$ cat src/rtl/adc_avg_filter.sv
// Boxcar moving-average filter: keeps the last 2^LOG2_N ADC samples and emits the truncated mean.
// Optional macro AVG_DECIMATE_EN: emit only every Nth mean (non-overlapping windows).
module adc_avg_filter #(
  parameter int unsigned DATA_W = 12,
  parameter int unsigned LOG2_N = 3
) (
  input  logic              clk,
  input  logic              rst_n,
  input  logic [DATA_W-1:0] sample_in,
  input  logic              sample_stb,
  input  logic              flush,
  output logic [DATA_W-1:0] avg_out,
  output logic              avg_valid,
  output logic              filled
);

  localparam int unsigned N     = 1 << LOG2_N;
  localparam int unsigned SUM_W = DATA_W + LOG2_N;

  typedef enum logic [0:0] {StFill, StRun} state_e;

  state_e              state_q, state_d;
  logic [DATA_W-1:0]   win_q [N];
  logic [LOG2_N-1:0]   wr_ptr_q, wr_ptr_d;
  logic [LOG2_N-1:0]   fill_cnt_q, fill_cnt_d;
  logic [SUM_W-1:0]    sum_q, sum_d;
  logic [DATA_W-1:0]   avg_q, avg_d;
  logic                valid_q, valid_d;
  logic                filled_q, filled_d;
  logic                accept, fill_last, run_emit, emit;

  assign accept    = sample_stb & ~flush;
  assign fill_last = (fill_cnt_q == LOG2_N'(N - 1));

`ifdef AVG_DECIMATE_EN
  logic [LOG2_N-1:0] decim_q, decim_d;

  // Counter is 0 on entering RUN, so the Nth accepted sample after the first mean emits.
  assign run_emit = (decim_q == LOG2_N'(N - 1));

  always_comb begin
    decim_d = decim_q;
    if (flush) begin
      decim_d = '0;
    end else if (accept && state_q == StRun) begin
      decim_d = decim_q + 1'b1;
    end
  end

  always_ff @(posedge clk or negedge rst_n) begin
    if (!rst_n) begin
      decim_q <= '0;
    end else begin
      decim_q <= decim_d;
    end
  end
`else
  assign run_emit = 1'b1;
`endif

  // State register
  always_ff @(posedge clk or negedge rst_n) begin
    if (!rst_n) begin
      state_q <= StFill;
    end else begin
      state_q <= state_d;
    end
  end

  // Next-state logic
  always_comb begin
    state_d = state_q;
    if (flush) begin
      state_d = StFill;
    end else if (accept && state_q == StFill && fill_last) begin
      state_d = StRun;
    end
  end

  // Window datapath: the slot being overwritten is 0 while filling, so one equation suffices.
  always_comb begin
    sum_d      = sum_q;
    wr_ptr_d   = wr_ptr_q;
    fill_cnt_d = fill_cnt_q;
    filled_d   = filled_q;
    if (flush) begin
      sum_d      = '0;
      wr_ptr_d   = '0;
      fill_cnt_d = '0;
      filled_d   = 1'b0;
    end else if (accept) begin
      sum_d    = sum_q + SUM_W'(sample_in) - SUM_W'(win_q[wr_ptr_q]);
      wr_ptr_d = wr_ptr_q + 1'b1;
      if (state_q == StFill) begin
        fill_cnt_d = fill_cnt_q + 1'b1;
        if (fill_last) begin
          filled_d = 1'b1;
        end
      end
    end
  end

  // Output logic
  always_comb begin
    emit    = accept && ((state_q == StFill && fill_last) || (state_q == StRun && run_emit));
    avg_d   = avg_q;
    valid_d = 1'b0;
    if (emit) begin
      avg_d   = DATA_W'(sum_d >> LOG2_N);
      valid_d = 1'b1;
    end
  end

  always_ff @(posedge clk or negedge rst_n) begin
    if (!rst_n) begin
      for (int i = 0; i < int'(N); i++) begin
        win_q[i] <= '0;
      end
      wr_ptr_q   <= '0;
      fill_cnt_q <= '0;
      sum_q      <= '0;
      avg_q      <= '0;
      valid_q    <= 1'b0;
      filled_q   <= 1'b0;
    end else begin
      if (flush) begin
        for (int i = 0; i < int'(N); i++) begin
          win_q[i] <= '0;
        end
      end else if (accept) begin
        win_q[wr_ptr_q] <= sample_in;
      end
      wr_ptr_q   <= wr_ptr_d;
      fill_cnt_q <= fill_cnt_d;
      sum_q      <= sum_d;
      avg_q      <= avg_d;
      valid_q    <= valid_d;
      filled_q   <= filled_d;
    end
  end

  assign avg_out   = avg_q;
  assign avg_valid = valid_q;
  assign filled    = filled_q;

endmodule
$ cat config.mk
export PLATFORM = asap7
export DESIGN_NAME = adc_avg_filter
export DESIGN_NICKNAME = d
export VERILOG_FILES = /design/src/rtl/adc_avg_filter.sv
export SDC_FILE = /design/constraint.sdc
export NUM_CORES = 1
export LEC_CHECK = 0
export ABC_AREA = 0
export BUFFER_PORTS_ARGS = -buffer_cell BUFx4_ASAP7_75t_R
export CORE_UTILIZATION = 30
export CORNER = WC
export DETAILED_ROUTE_END_ITERATION = 16
export PLACE_DENSITY_LB_ADDON = 0.3
export SLEW_MARGIN = 20
export SYNTH_ARGS = -nofsm -noshare
export SYNTH_HDL_FRONTEND = slang
export SYNTH_SLANG_ARGS = --single-unit
export TNS_END_PERCENT = 100
$ cat constraint.sdc
# times in ps, capacitances in fF
create_clock -name clk -period 1400 [get_ports clk]
set_clock_uncertainty 5 [all_clocks]
set_input_delay 70 -clock clk [delete_from_list [all_inputs] [get_ports clk]]
set_output_delay 70 -clock clk [all_outputs]
set_load 1 [all_outputs]
Yosys cells after proc, flatten, opt, wreduce, memory -nomap -nowiden. Index checks and enable logic that the tools add are counted.

Eq/ne operators: 2. Bitwise operators: 4. $add $sub $neg: 4. Multiplexer cells: 22. Reductions and logical operators: 11. $lt $le $gt $ge: 2.

Operator list (count): 96-bit two-way mux (2); 96-bit bitwise mux (1); 12-bit binary-select mux with 3-bit select (1); 12-bit demux with 3-bit select (1); 12-bit two-way mux (3); 15-bit two-way mux (2); 15-bit by 12-bit adder with 15-bit output (1); 3-bit two-way mux (5); 15-bit by 12-bit subtractor with 15-bit output (1); 1-bit two-way mux (7); 3-bit by 1-bit adder with 3-bit output, second input constant (2); 2-bit nonzero test (3); 1-bit logical AND (5); 4-bit >= comparator, second input constant (1); 4-bit by 1-bit < comparator with 1-bit output, second input constant (1); 3-bit NOT with 4-bit output (1); 3-bit == test, second input constant (1); 3-bit AND reduction (1); 2-bit inequality test, second input constant (1); 1-bit NOT (2); 2-bit AND reduction (1); 1-bit AND (1); 1-bit logical OR (1).

Word-level logic and storage cells: 61. Register bits: 132. Output and inout bits: 14. Input port bits: 16.

Depth between registers and ports, before layout. Gate-level depths: netlist (run 1).

Depth after elaboration: 8. Mapped depth: 18. Depth with buffers taken out: 16.

Worst setup path after synthesis (run 1). OpenSTA, ideal clock, no wires.

Path kind: register -> register. Start: register wr_ptr_q[0]. End: register sum_q[9]. Path buffers: 3. Required time: 1362.5 ps. Setup slack: 496.4 ps. Setup time: 32.5 ps. Data arrival time: 866.1 ps. Stages on the path, launching flop included: 17. Period minus slack after synthesis: 903.6 ps. Cell sequence: DFFASRHQNx1 > BUFx2 > NAND2x1 > BUFx2 > OA222x2 > AND2x2 > AOI21x1 > FAx1 > OA211x2 > AO21x1 > MAJx2 > MAJx2 > INVx1 > OA31x2 > XNOR2x1 > OA211x2 > BUFx6f.

Cells in the longest elaborated chain, start to end: 7.

Ends and longest elaborated chain: from (decl) (RTL line 24) `logic [LOG2_N-1:0] wr_ptr_q, wr_ptr_d;`; from (signal assigned) (RTL line 133) `wr_ptr_q <= wr_ptr_d;`; 3-bit NOT with 4-bit output (implied by the code) (RTL line 92) `sum_d = sum_q + SUM_W'(sample_in) - SUM_W'(win_q[wr_ptr_q]);`; 12-bit binary-select mux with 3-bit select (RTL line 92); 12-bit two-way mux (implied by the code) (2 in a row) (RTL line 92); 15-bit by 12-bit subtractor with 15-bit output (RTL line 92); 15-bit two-way mux (RTL line 91) `end else if (accept) begin`; 15-bit two-way mux (RTL line 86) `if (flush) begin`; net sum_d[9] (RTL line 26) `logic [SUM_W-1:0] sum_q, sum_d;`; to (signal assigned) (RTL line 135) `sum_q <= sum_d;`; to (decl) (RTL line 26).

The timed path passes the listed nets, and every way through them passes these cells. The select of a mux whose other input is x is not followed. A chain may end at the register's enable or synchronous reset.

Worst setup path in the final report (run 1).
Start: register wr_ptr_q[1]. End: register avg_q[9] (netlist: avg_out[9]).

Cells in the longest elaborated chain, start to end: 7.

Ends and longest elaborated chain: 3-bit NOT with 4-bit output (implied by the code) (RTL line 92); 12-bit binary-select mux with 3-bit select (RTL line 92); 12-bit two-way mux (implied by the code) (2 in a row) (RTL line 92); 15-bit by 12-bit subtractor with 15-bit output (RTL line 92); 15-bit two-way mux (RTL line 91); 15-bit two-way mux (RTL line 86); to (signal assigned) (RTL line 136) `avg_q <= avg_d;`; to (decl) (RTL line 27) `logic [DATA_W-1:0] avg_q, avg_d;`.

Every way passes these cells. The select of a mux whose other input is x is not followed.

==> flow_metrics.env, run 1 <==
export IMPL_critPathKind="register to register"
export IMPL_status="complete, no violations"
export IMPL_drc=0
export IMPL_vias=7759
export IMPL_power_leakage_nw=1360
export IMPL_ys_top_cells_by_area="DFFASRHQNx1, OA211x2, BUFx2"
export IMPL_synth_xor_area_share=0.0400
export IMPL_synth_cells=808
export IMPL_place_congestion=0.549
export IMPL_track_usage=0.0664
export IMPL_whs_ps=8.70
export IMPL_drtIter0Drc=211
export IMPL_cts_tree="done"
export IMPL_worstPathMaxFanout=29
export IMPL_numCtsBuffers=17
export IMPL_synthTopCellsByCount="DFFASRHQNx1, BUFx2, NAND2x1"
export IMPL_synth_warnings=1
export IMPL_start_util=0.305
export IMPL_cts_hold_buf=14
export IMPL_cts_clk_slew_worst_paths_ps=24
export IMPL_die_area_sq_um=473
export IMPL_portBuffers=29
export IMPL_synth_top_area_frac=0.425
export IMPL_rows=72
export IMPL_synth_seq_cells=131
export IMPL_drive_above_1_share=0.381
export IMPL_wl_m4_microns=190
export IMPL_peakVddDrop_mv=1.12
export IMPL_path_cells="BUFx2 > NAND2x1 > NOR2x1 > OR4x1 > OA21x2 > FAx1 > INVx1 > FAx1 > OA22x2 > AO221x1 > AO31x2 > AO221x1 > NAND2x1 > XNOR2x2 > XNOR2x2 > OA21x2"
export IMPL_hp_class="input port to asynchronous set/reset pin"
export IMPL_end_kind="register"
export IMPL_rsz0062_at_grt="no"
export IMPL_diodes=0
export IMPL_cts_num_sinks=131
export IMPL_synth_area_sq_um=117
export IMPL_firstDrtPassIters=4
export IMPL_hold_viol=0
export IMPL_pin_count=30
export IMPL_dpl_worst_slack_ps=318
export IMPL_wl_m2_mm=1.15
export IMPL_first_global_vias=6661
export IMPL_period_minus_slack_ps=1094
export IMPL_clockBufferDepth=2
export IMPL_postCtsSetupRepairBufs=0
export IMPL_die_y_microns=21.7
export IMPL_setup_viol=0
export IMPL_wl_mm=2.60
export IMPL_crit_path_start_kind="register"
export IMPL_clk_latency_ps=126
export IMPL_ys_flop_type="DFFASRHQNx1"
export IMPL_finalSetupTns_ps=0
export IMPL_slew_violations=0
export IMPL_ys_types=36
export IMPL_dieWidth_microns=21.7
export IMPL_post_route_period_util=0.781
export IMPL_synth_seq_area_share=0.425
export IMPL_synth_area_leader_cell="DFFASRHQNx1"
export IMPL_fmax_ghz=0.914
export IMPL_area_growth_pct=9.80
export IMPL_synthAdderAreaFrac=0.0277
export IMPL_max_slew_margin=0.189
export IMPL_cts_root_buf="BUFx4"
export IMPL_syn_area_per_cell_sq_um=0.145
export IMPL_synth_comb_area_leader="compound AO/OA/AOI/OAI gates"
export IMPL_powerDensity_nw_per_um2=2260
export IMPL_crit_buf_inv=2
export IMPL_grt_overflow_total=0
export IMPL_final_antenna_net_count=0
export IMPL_async_reset_ff_frac=1.00
export IMPL_cap_violations=0
export IMPL_wl_per_cell_microns=2.48
export IMPL_via_per_inst=7.40
export IMPL_slowest_delay_ps=134
export IMPL_synthSimpleGateAreaFrac=0.147
export IMPL_htreeDepth=4
export IMPL_synthMostInstantiatedCell="DFFASRHQNx1"
export IMPL_core_sq_um=383
export IMPL_grt_pass1_wl_mm=3.96
export IMPL_fin_nets=919
export IMPL_cp_data_arrival_time_ps=1181
export IMPL_slowest_stage="FAx1"
export IMPL_worst_slack_ps=306
export IMPL_grt_max_degree=89
export IMPL_crit_required_ps=1488
export IMPL_synth_compound_area_frac=0.262
export IMPL_dpl_hpwl_mm=1.70
export IMPL_worst_pin_slew_ps=260
export IMPL_wl_m3_mm=1.23
export IMPL_crit_family="compound AO/OA/AOI/OAI gates"
==> flip-flops by register name (all words and copies together) (netlist names) <==
| signal | cells |
|---|---|
| avg_out | 12 |
| avg_valid | 1 |
| fill_cnt_q | 3 |
| state_q | 1 |
| sum_q | 15 |
| win_q | 96 |
| wr_ptr_q | 3 |
==> per-layer routing <==
| metal | up-vias | part of all wire | track usage |
|---|---|---|---|
| M1 | 2732 | - | - |
| M2 | 4626 | 0.44 | 0.175 |
| M3 | 377 | 0.47 | 0.123 |
| M4 | 24 | 0.073 | 0.0159 |
| M5 | 0 | 0.011 | 0.0112 |
| M6 | 0 | 0 | 0 |
| M7 | - | 0 | 0 |
==> path summary, 6_finish.rpt <==
check | start | slack, ps | to | cells after the start
max in group asynchronous | rst_n | 1230 | sum_q[10] | 6
worst min register to register | sum_q[11] | 95 | sum_q[11] | 1
worst min-delay path | rst_n | 9 | win_q[8] | 4
worst max-delay path | wr_ptr_q[1] | 306 | avg_out[9] | 16
min in group clk | sample_in[2] | 13 | win_q[74] | 2
worst max register to register | wr_ptr_q[1] | 306 | avg_out[9] | 16
==> through the flow <==
stage	utilization	power [W]	cells	instance area [sq um]
finish	0.335	0.000290	1048	128
global route	0.335	0.000301	1048	128
CTS	0.333	0.000291	1046	128
detailed placement	0.317	0.000204	1000	122
global placement	0.316	0.000203	996	121
floorplan	-	0.000189	938	123
==> logic make-up after synthesis <==
| logic type | Yosys count |
|---|---|
| AOI/OAI and AO/OA | 267 |
| and+or+nand+nor | 193 |
| buffers and inverters | 169 |
| DFF | 131 |
| xor gates and xnor gates | 29 |
| adders and majority gates | 18 |
| other | 1 |
==> cell usage in the layout, fill, tap and decap left out, types with 13 or more instances in the layout <==
cell type,n
OA21x2,56
AO21x1,48
AND2x2,49
BUFx10,17
BUFx4,29
DFFASRHQNx1,131
XOR2x2,14
INVx1,38
OA211x2,79
BUFx2,26
OR3x1,20
TIEHIx1,131
XNOR2x2,13
NAND2x1,87
OAI21x1,36
==> where the power goes <==
part	internal (W)	total (W)	leakage [nW]	switching [W]
Clock	0.0000464	0.0000865	95.4	0.0000399
Sequential	0.0000625	0.0000708	246	0.00000807
Combinational	0.0000696	0.000133	1020	0.0000620
Total	0.000179	0.000290	1360	0.000110
==> worst min-delay path: cells and delay by family <==
| kind | cells | cell delay, ps |
|---|---|---|
| buffers and inverters | 4 | 108 |
==> area by class of cell <==
cell class                      count  area (sq um)
Inverter                           41          1.84
Sequential cell                   131          49.7
Clock buffer                       19          3.65
Fill cell                        1741           255
Multi-Input combinational cell    507          55.8
Tap cell                          144          4.20
Tie cell                          131          5.73
Clock inverter                     13          1.44
Timing Repair Buffer               62          6.14
No activity file was read; power rests on OpenSTA's default activity.
==> run 2: changes to the inputs <==
==> constraint.sdc (replaced) <==
# times in ps, capacitances in fF
create_clock -name clk -period 920 [get_ports clk]
set_clock_uncertainty 5 [all_clocks]
set_input_delay 46 -clock clk [delete_from_list [all_inputs] [get_ports clk]]
set_output_delay 46 -clock clk [all_outputs]
set_load 1 [all_outputs]
==> flow_metrics.env, run 2 (synthesis gave the netlist of run 1 again) <==
export IMPL_status="complete, no violations"
export IMPL_wl_m2_mm=1.14
export IMPL_dieWidth_microns=21.7
export IMPL_m2_usage=0.173
export IMPL_vias=7846
export IMPL_worst_pin_slew_ps=236
export IMPL_cts_tree="done"
export IMPL_firstDrtPassIters=4
export IMPL_largest_register="win_q"
export IMPL_period_minus_slack_ps=909
export IMPL_cts_num_sinks=131
export IMPL_core_sq_um=383
export IMPL_area_growth_pct=12.4
export IMPL_slowest_stage="DFFASRHQNx1"
export IMPL_wl_mm=2.57
export IMPL_nFillCells=1789
export IMPL_crit_buf_inv=1
export IMPL_first_global_vias=6831
export IMPL_final_cell_mix="DFFASRHQNx1, TIEHIx1, NAND2x1, OA211x2, OA21x2"
export IMPL_start_util=0.305
export IMPL_clk_latency_ps=126
export IMPL_cts_root_buf="BUFx4"
export IMPL_worstPathMaxFanout=15
export IMPL_wl_m4_microns=165
export IMPL_grt_busiest_layer="M2"
export IMPL_seq_area_sq_um=49.7
export IMPL_diodes=0
export IMPL_rows=72
export IMPL_multi_input_comb_area_sq_um=55.8
export IMPL_placed_area_sq_um=123
export IMPL_final_antenna_net_count=0
export IMPL_crit_family="compound AO/OA/AOI/OAI gates"
export IMPL_track_usage=0.0657
export IMPL_htreeDepth=4
export IMPL_power_leakage_nw=1420
export IMPL_drtIter0Drc=286
export IMPL_die_y_microns=21.7
export IMPL_portBuffers=29
export IMPL_final_cell_area_sq_um=132
export IMPL_max_slew_margin=0.262
export IMPL_setup_viol=0
export IMPL_rsz0062_at_grt="yes"
export IMPL_crit_required_ps=1007
export IMPL_cts_clk_slew_worst_paths_ps=25
export IMPL_gr_usage_m3=0.123
export IMPL_whs_ps=5.15
export IMPL_die_area_sq_um=473
export IMPL_cp_data_arrival_time_ps=996
export IMPL_slowest_delay_ps=132
export IMPL_slew_violations=0
export IMPL_post_route_period_util=0.989
export IMPL_largest_register_ffs=96
export IMPL_clockBufferDepth=2
export IMPL_crit_path_start_kind="register"
export IMPL_grt_pass1_wl_mm=3.95
export IMPL_peakVddDrop_mv=1.49
export IMPL_dpl_hpwl_mm=1.73
export IMPL_wl_m3_mm=1.24
export IMPL_fin_nets=956
export IMPL_numCtsBuffers=17
export IMPL_place_congestion=0.565
export IMPL_drc=0
export IMPL_hold_viol=0
export IMPL_hp_class="input port to register"
export IMPL_placedCellCount=1019
export IMPL_drive_above_1_share=0.405
export IMPL_fmax_ghz=1.10
export IMPL_path_cells="BUFx3 > AND2x2 > AO21x1 > OA222x2 > AND2x2 > AOI21x1 > FAx1 > AO22x1 > AO221x1 > AO31x2 > AO221x1 > NAND2x1 > XNOR2x2 > XNOR2x2 > OA21x2"
export IMPL_grt_overflow_total=0
export IMPL_via_per_inst=7.23
export IMPL_post_layout_nonfiller_instances=1085
export IMPL_end_kind="register"
export IMPL_powerDensity_nw_per_um2=3440
export IMPL_grt_max_degree=81
export IMPL_wl_per_cell_microns=2.37
export IMPL_critPathKind="register to register"
export IMPL_use_m4=0.0147
export IMPL_pin_count=30
export IMPL_cap_violations=0
-- run 2: cell types whose count changed in the layout (fill, tap and decap cells not counted), sizes merged --
cell  before  now
INV       53   52
BUF       81  119
-- run 2: metrics by stage --
step | worst slack [ps] | total power [W] | utilization | TNS [ps]
2_1_floorplan | 16.4 | 0.000288 | - | 0
3_3_place_gp | 19.2 | 0.000313 | 0.321 | 0
3_5_place_dp | 9.02 | 0.000313 | 0.321 | 0
4_1_cts | 6.30 | 0.000450 | 0.340 | 0
5_1_grt | -7.62 | 0.000469 | 0.343 | -7.62
6_report | 10.5 | 0.000452 | 0.343 | 0
-- run 2: what timing repair did --
action | in CTS | in global routing
endpoints found under the hold margin | 155 | 12
hold buffers | 26 | 2
endpoints found under the setup margin | 0 | 5
setup buffers | 0 | 4
-- run 2: report_power, final --
part	leakage, nW	total (W)	internal [W]	switching, W
sequential	246	0.000107	0.0000951	0.0000119
clock	98.9	0.000135	0.0000740	0.0000614
combinational	1070	0.000210	0.000112	0.0000963
-- run 2: routing by layer --
metal / vias to the layer above / share of wire
M3: 348 / 0.48
M4: 23 / 0.064
M6: 0 / 0
M7: - / 0
M5: 0 / 0.0093
M2: 4668 / 0.44
M1: 2807 / -
-- run 2: worst register-to-register path: stages (launching register included) --
cell and delay (ps):
DFFASRHQNx1 132, BUFx3 68, AND2x2 42, AO21x1 35
OA222x2 46, AND2x2 32, AOI21x1 30, FAx1 111
AO22x1 62, AO221x1 55, AO31x2 36, AO221x1 53
NAND2x1 30, XNOR2x2 65, XNOR2x2 46, OA21x2 31
-- run 2: layout make-up --
cell class                 instances  area share
multi-input combinational        507       0.424
sequential                       131       0.378
timing repair buffer              99      0.0691
tie                              131      0.0436
tap                              144      0.0319
clock buffer                      20      0.0293
inverter                          41      0.0140
clock inverter                    12      0.0105
-- run 2: path summary, 6_finish.rpt --
| check | startpoint | endpoint | slack [ps] | cells past startpoint |
|---|---|---|---|---|
| hold reg to reg | win_q[89] | win_q[89] | 96 | 2 |
| min in group asynchronous | rst_n | win_q[9] | 12 | 5 |
| setup reg to reg | wr_ptr_q[1] | avg_out[9] | 11 | 15 |
| hold / removal | sample_in[11] | win_q[95] | 5 | 4 |
| setup / recovery | wr_ptr_q[1] | avg_out[9] | 11 | 15 |
| max in group asynchronous | rst_n | avg_out[9] | 760 | 7 |
==> run 3: changes to the inputs <==
--- a/config.mk
+++ b/config.mk
@@ -6,8 +6,9 @@
 export NUM_CORES = 1
 export LEC_CHECK = 0
 export ABC_AREA = 0
-export BUFFER_PORTS_ARGS = -buffer_cell BUFx4_ASAP7_75t_R
-export CORE_UTILIZATION = 30
+export ABC_CLOCK_PERIOD_IN_PS = 920
+export BUFFER_PORTS_ARGS = -buffer_cell BUFx2_ASAP7_75t_R
+export CORE_UTILIZATION = 48
 export CORNER = WC
 export DETAILED_ROUTE_END_ITERATION = 16
 export PLACE_DENSITY_LB_ADDON = 0.3
==> flow_metrics.env, run 3 (synthesis gave the netlist of run 1 again) <==
export IMPL_wl_per_cell_microns=2.25
export IMPL_cp_data_arrival_time_ps=986
export IMPL_cts_root_buf="BUFx4"
export IMPL_core_sq_um=239
export IMPL_clkPwrFrac=0.302
export IMPL_largest_register="win_q"
export IMPL_worst_slack_ps=21.0
export IMPL_pin_count=30
export IMPL_drive_above_1_share=0.412
export IMPL_worstPathMaxFanout=6
export IMPL_reg2reg_setup_slack_ps=21
export IMPL_diodes=0
export IMPL_hold_start="sample_in[11]"
export IMPL_post_route_period_util=0.977
export IMPL_track_usage=0.0958
export IMPL_intPower_w=0.000289
export IMPL_total_power_w=0.000456
export IMPL_power_leakage_nw=1400
export IMPL_vias=7926
export IMPL_start_util=0.489
export IMPL_final_cell_mix="DFFASRHQNx1, TIEHIx1, BUFx2, NAND2x1, OA211x2"
export IMPL_worst_pin_slew_ps=224
export IMPL_hp_class="input port to register"
export IMPL_rows=57
export IMPL_p_sw_frac=0.362
export IMPL_cts_clk_slew_worst_paths_ps=23
export IMPL_fmax_ghz=1.11
export IMPL_period_minus_slack_ps=899
export IMPL_fin_nets=966
export IMPL_die_y_microns=17.6
export IMPL_slowest_delay_ps=117
export IMPL_dieWidth_microns=17.6
export IMPL_cts_tree="done"
export IMPL_place_congestion=0.575
export IMPL_dpl_worst_slack_ps=6.68
export IMPL_first_global_vias=6841
export IMPL_slowest_stage="DFFASRHQNx1"
export IMPL_whs_path_depth=4
export IMPL_drtIter0Drc=194
export IMPL_clk_latency_ps=126
export IMPL_drc=0
export IMPL_via_per_inst=7.44
export IMPL_max_slew_margin=0.301
export IMPL_p_switching_w=0.000165
export IMPL_wl_mm=2.40
export IMPL_dpl_hpwl_mm=1.60
export IMPL_min_to="win_q[95]"
export IMPL_status="complete, no violations"
export IMPL_firstDrtPassIters=4
export IMPL_hold_viol=0
export IMPL_crit_required_ps=1007
export IMPL_grt_max_degree=70
export IMPL_peakVddDrop_mv=2.09
export IMPL_numCtsBuffers=17
export IMPL_r2r_end="avg_out[9]"
export IMPL_grt_pass1_wl_mm=3.74
export IMPL_cap_violations=0
export IMPL_htreeDepth=4
export IMPL_slew_violations=0
export IMPL_path_cells="INVx2 > NAND2x2 > BUFx2 > OA222x2 > AND2x2 > AOI21x1 > FAx1 > BUFx3 > AO22x1 > AO221x1 > AO31x2 > AO221x1 > NAND2x1 > XNOR2x2 > XNOR2x2 > OA21x2"
export IMPL_clockBufferDepth=2
export IMPL_die_area_sq_um=310
export IMPL_largest_register_ffs=96
export IMPL_power_frac_comb=0.463
export IMPL_final_antenna_net_count=0
export IMPL_p_seq_frac=0.236
export IMPL_crit_path_start_kind="register"
export IMPL_portBuffers=29
export IMPL_cts_num_sinks=131
export IMPL_critPathKind="register to register"
export IMPL_end_kind="register"
export IMPL_r2r_cells=16
export IMPL_powerDensity_nw_per_um2=3490
export IMPL_r2r_start="wr_ptr_q[1]"
export IMPL_grt_overflow_total=0
export IMPL_setup_viol=0
export IMPL_area_growth_pct=11.6
## run 3: worst max path at each step
stage | from | to | slack [ps] | depth (start not counted)
floorplan | wr_ptr_q[0] | sum_q[9] | 16 | 16
detailed placement | wr_ptr_q[1] | avg_out[10] | 7 | 15
finish | wr_ptr_q[1] | avg_out[9] | 21 | 16
global placement | wr_ptr_q[1] | avg_out[9] | 23 | 15
CTS | wr_ptr_q[1] | avg_out[10] | 0.6 | 15
global route | wr_ptr_q[1] | avg_out[9] | -2 | 15
## run 3: layout make-up
type,instances,area (sq um)
repair buffers,109,8.88
clock buffers,23,4.40
multi-input cells,507,55.8
tie cells,131,5.73
clock inverters,9,0.816
flip-flops and latches,131,49.7
inverters,41,1.84
fillers,1210,109
well taps,114,3.32
## run 3: timing repair
item,in CTS,in global routing
setup endpoints to repair,0,10
setup buffers,0,14
hold endpoints to repair,158,1
hold buffers,27,1
## run 3: stage by stage
| stage | utilization | hold WS, ps | instances | setup TNS (ps) | cell area (sq um) |
|---|---|---|---|---|---|
| global route | 0.545 | 0.103 | 1065 | -1.96 | 130 |
| finish | 0.545 | 3.99 | 1065 | 0 | 130 |
| global placement | 0.506 | 84.8 | 987 | 0 | 121 |
| CTS | 0.538 | 2.20 | 1048 | 0 | 129 |
| detailed placement | 0.507 | 84.1 | 989 | 0 | 121 |
| floorplan | - | 12.8 | 938 | 0 | 123 |
## run 3: routing by layer
| layer | global-route usage | part of all wire | vias up | routed length (microns) |
|---|---|---|---|---|
| M1 | - | - | 2826 | - |
| M2 | 0.238 | 0.39 | 4579 | 927 |
| M3 | 0.192 | 0.50 | 495 | 1210 |
| M4 | 0.0221 | 0.096 | 26 | 231 |
| M5 | 0.0173 | 0.013 | 0 | 30 |
| M6 | 0 | 0 | 0 | 0 |
| M7 | 0 | 0 | - | 0 |
## run 3: power by group through the flow
stage	Clock, W	Sequential, W	Combinational, W
finish	0.000138	0.000107	0.000211
global placement	0	0.000109	0.000198
detailed placement	0	0.000109	0.000199
floorplan	0	0.000106	0.000182
global route	0.000143	0.000108	0.000220
CTS	0.000138	0.000107	0.000201
## run 3: worst max-delay path: cells and delay by family (launching register included)
family / cells / cell delay, ps
compound gates: 7 / 297
xor+xnor: 2 / 111
buf+inv: 3 / 133
simple gates: 3 / 99
flops: 1 / 117
fa+ha+maj: 1 / 101
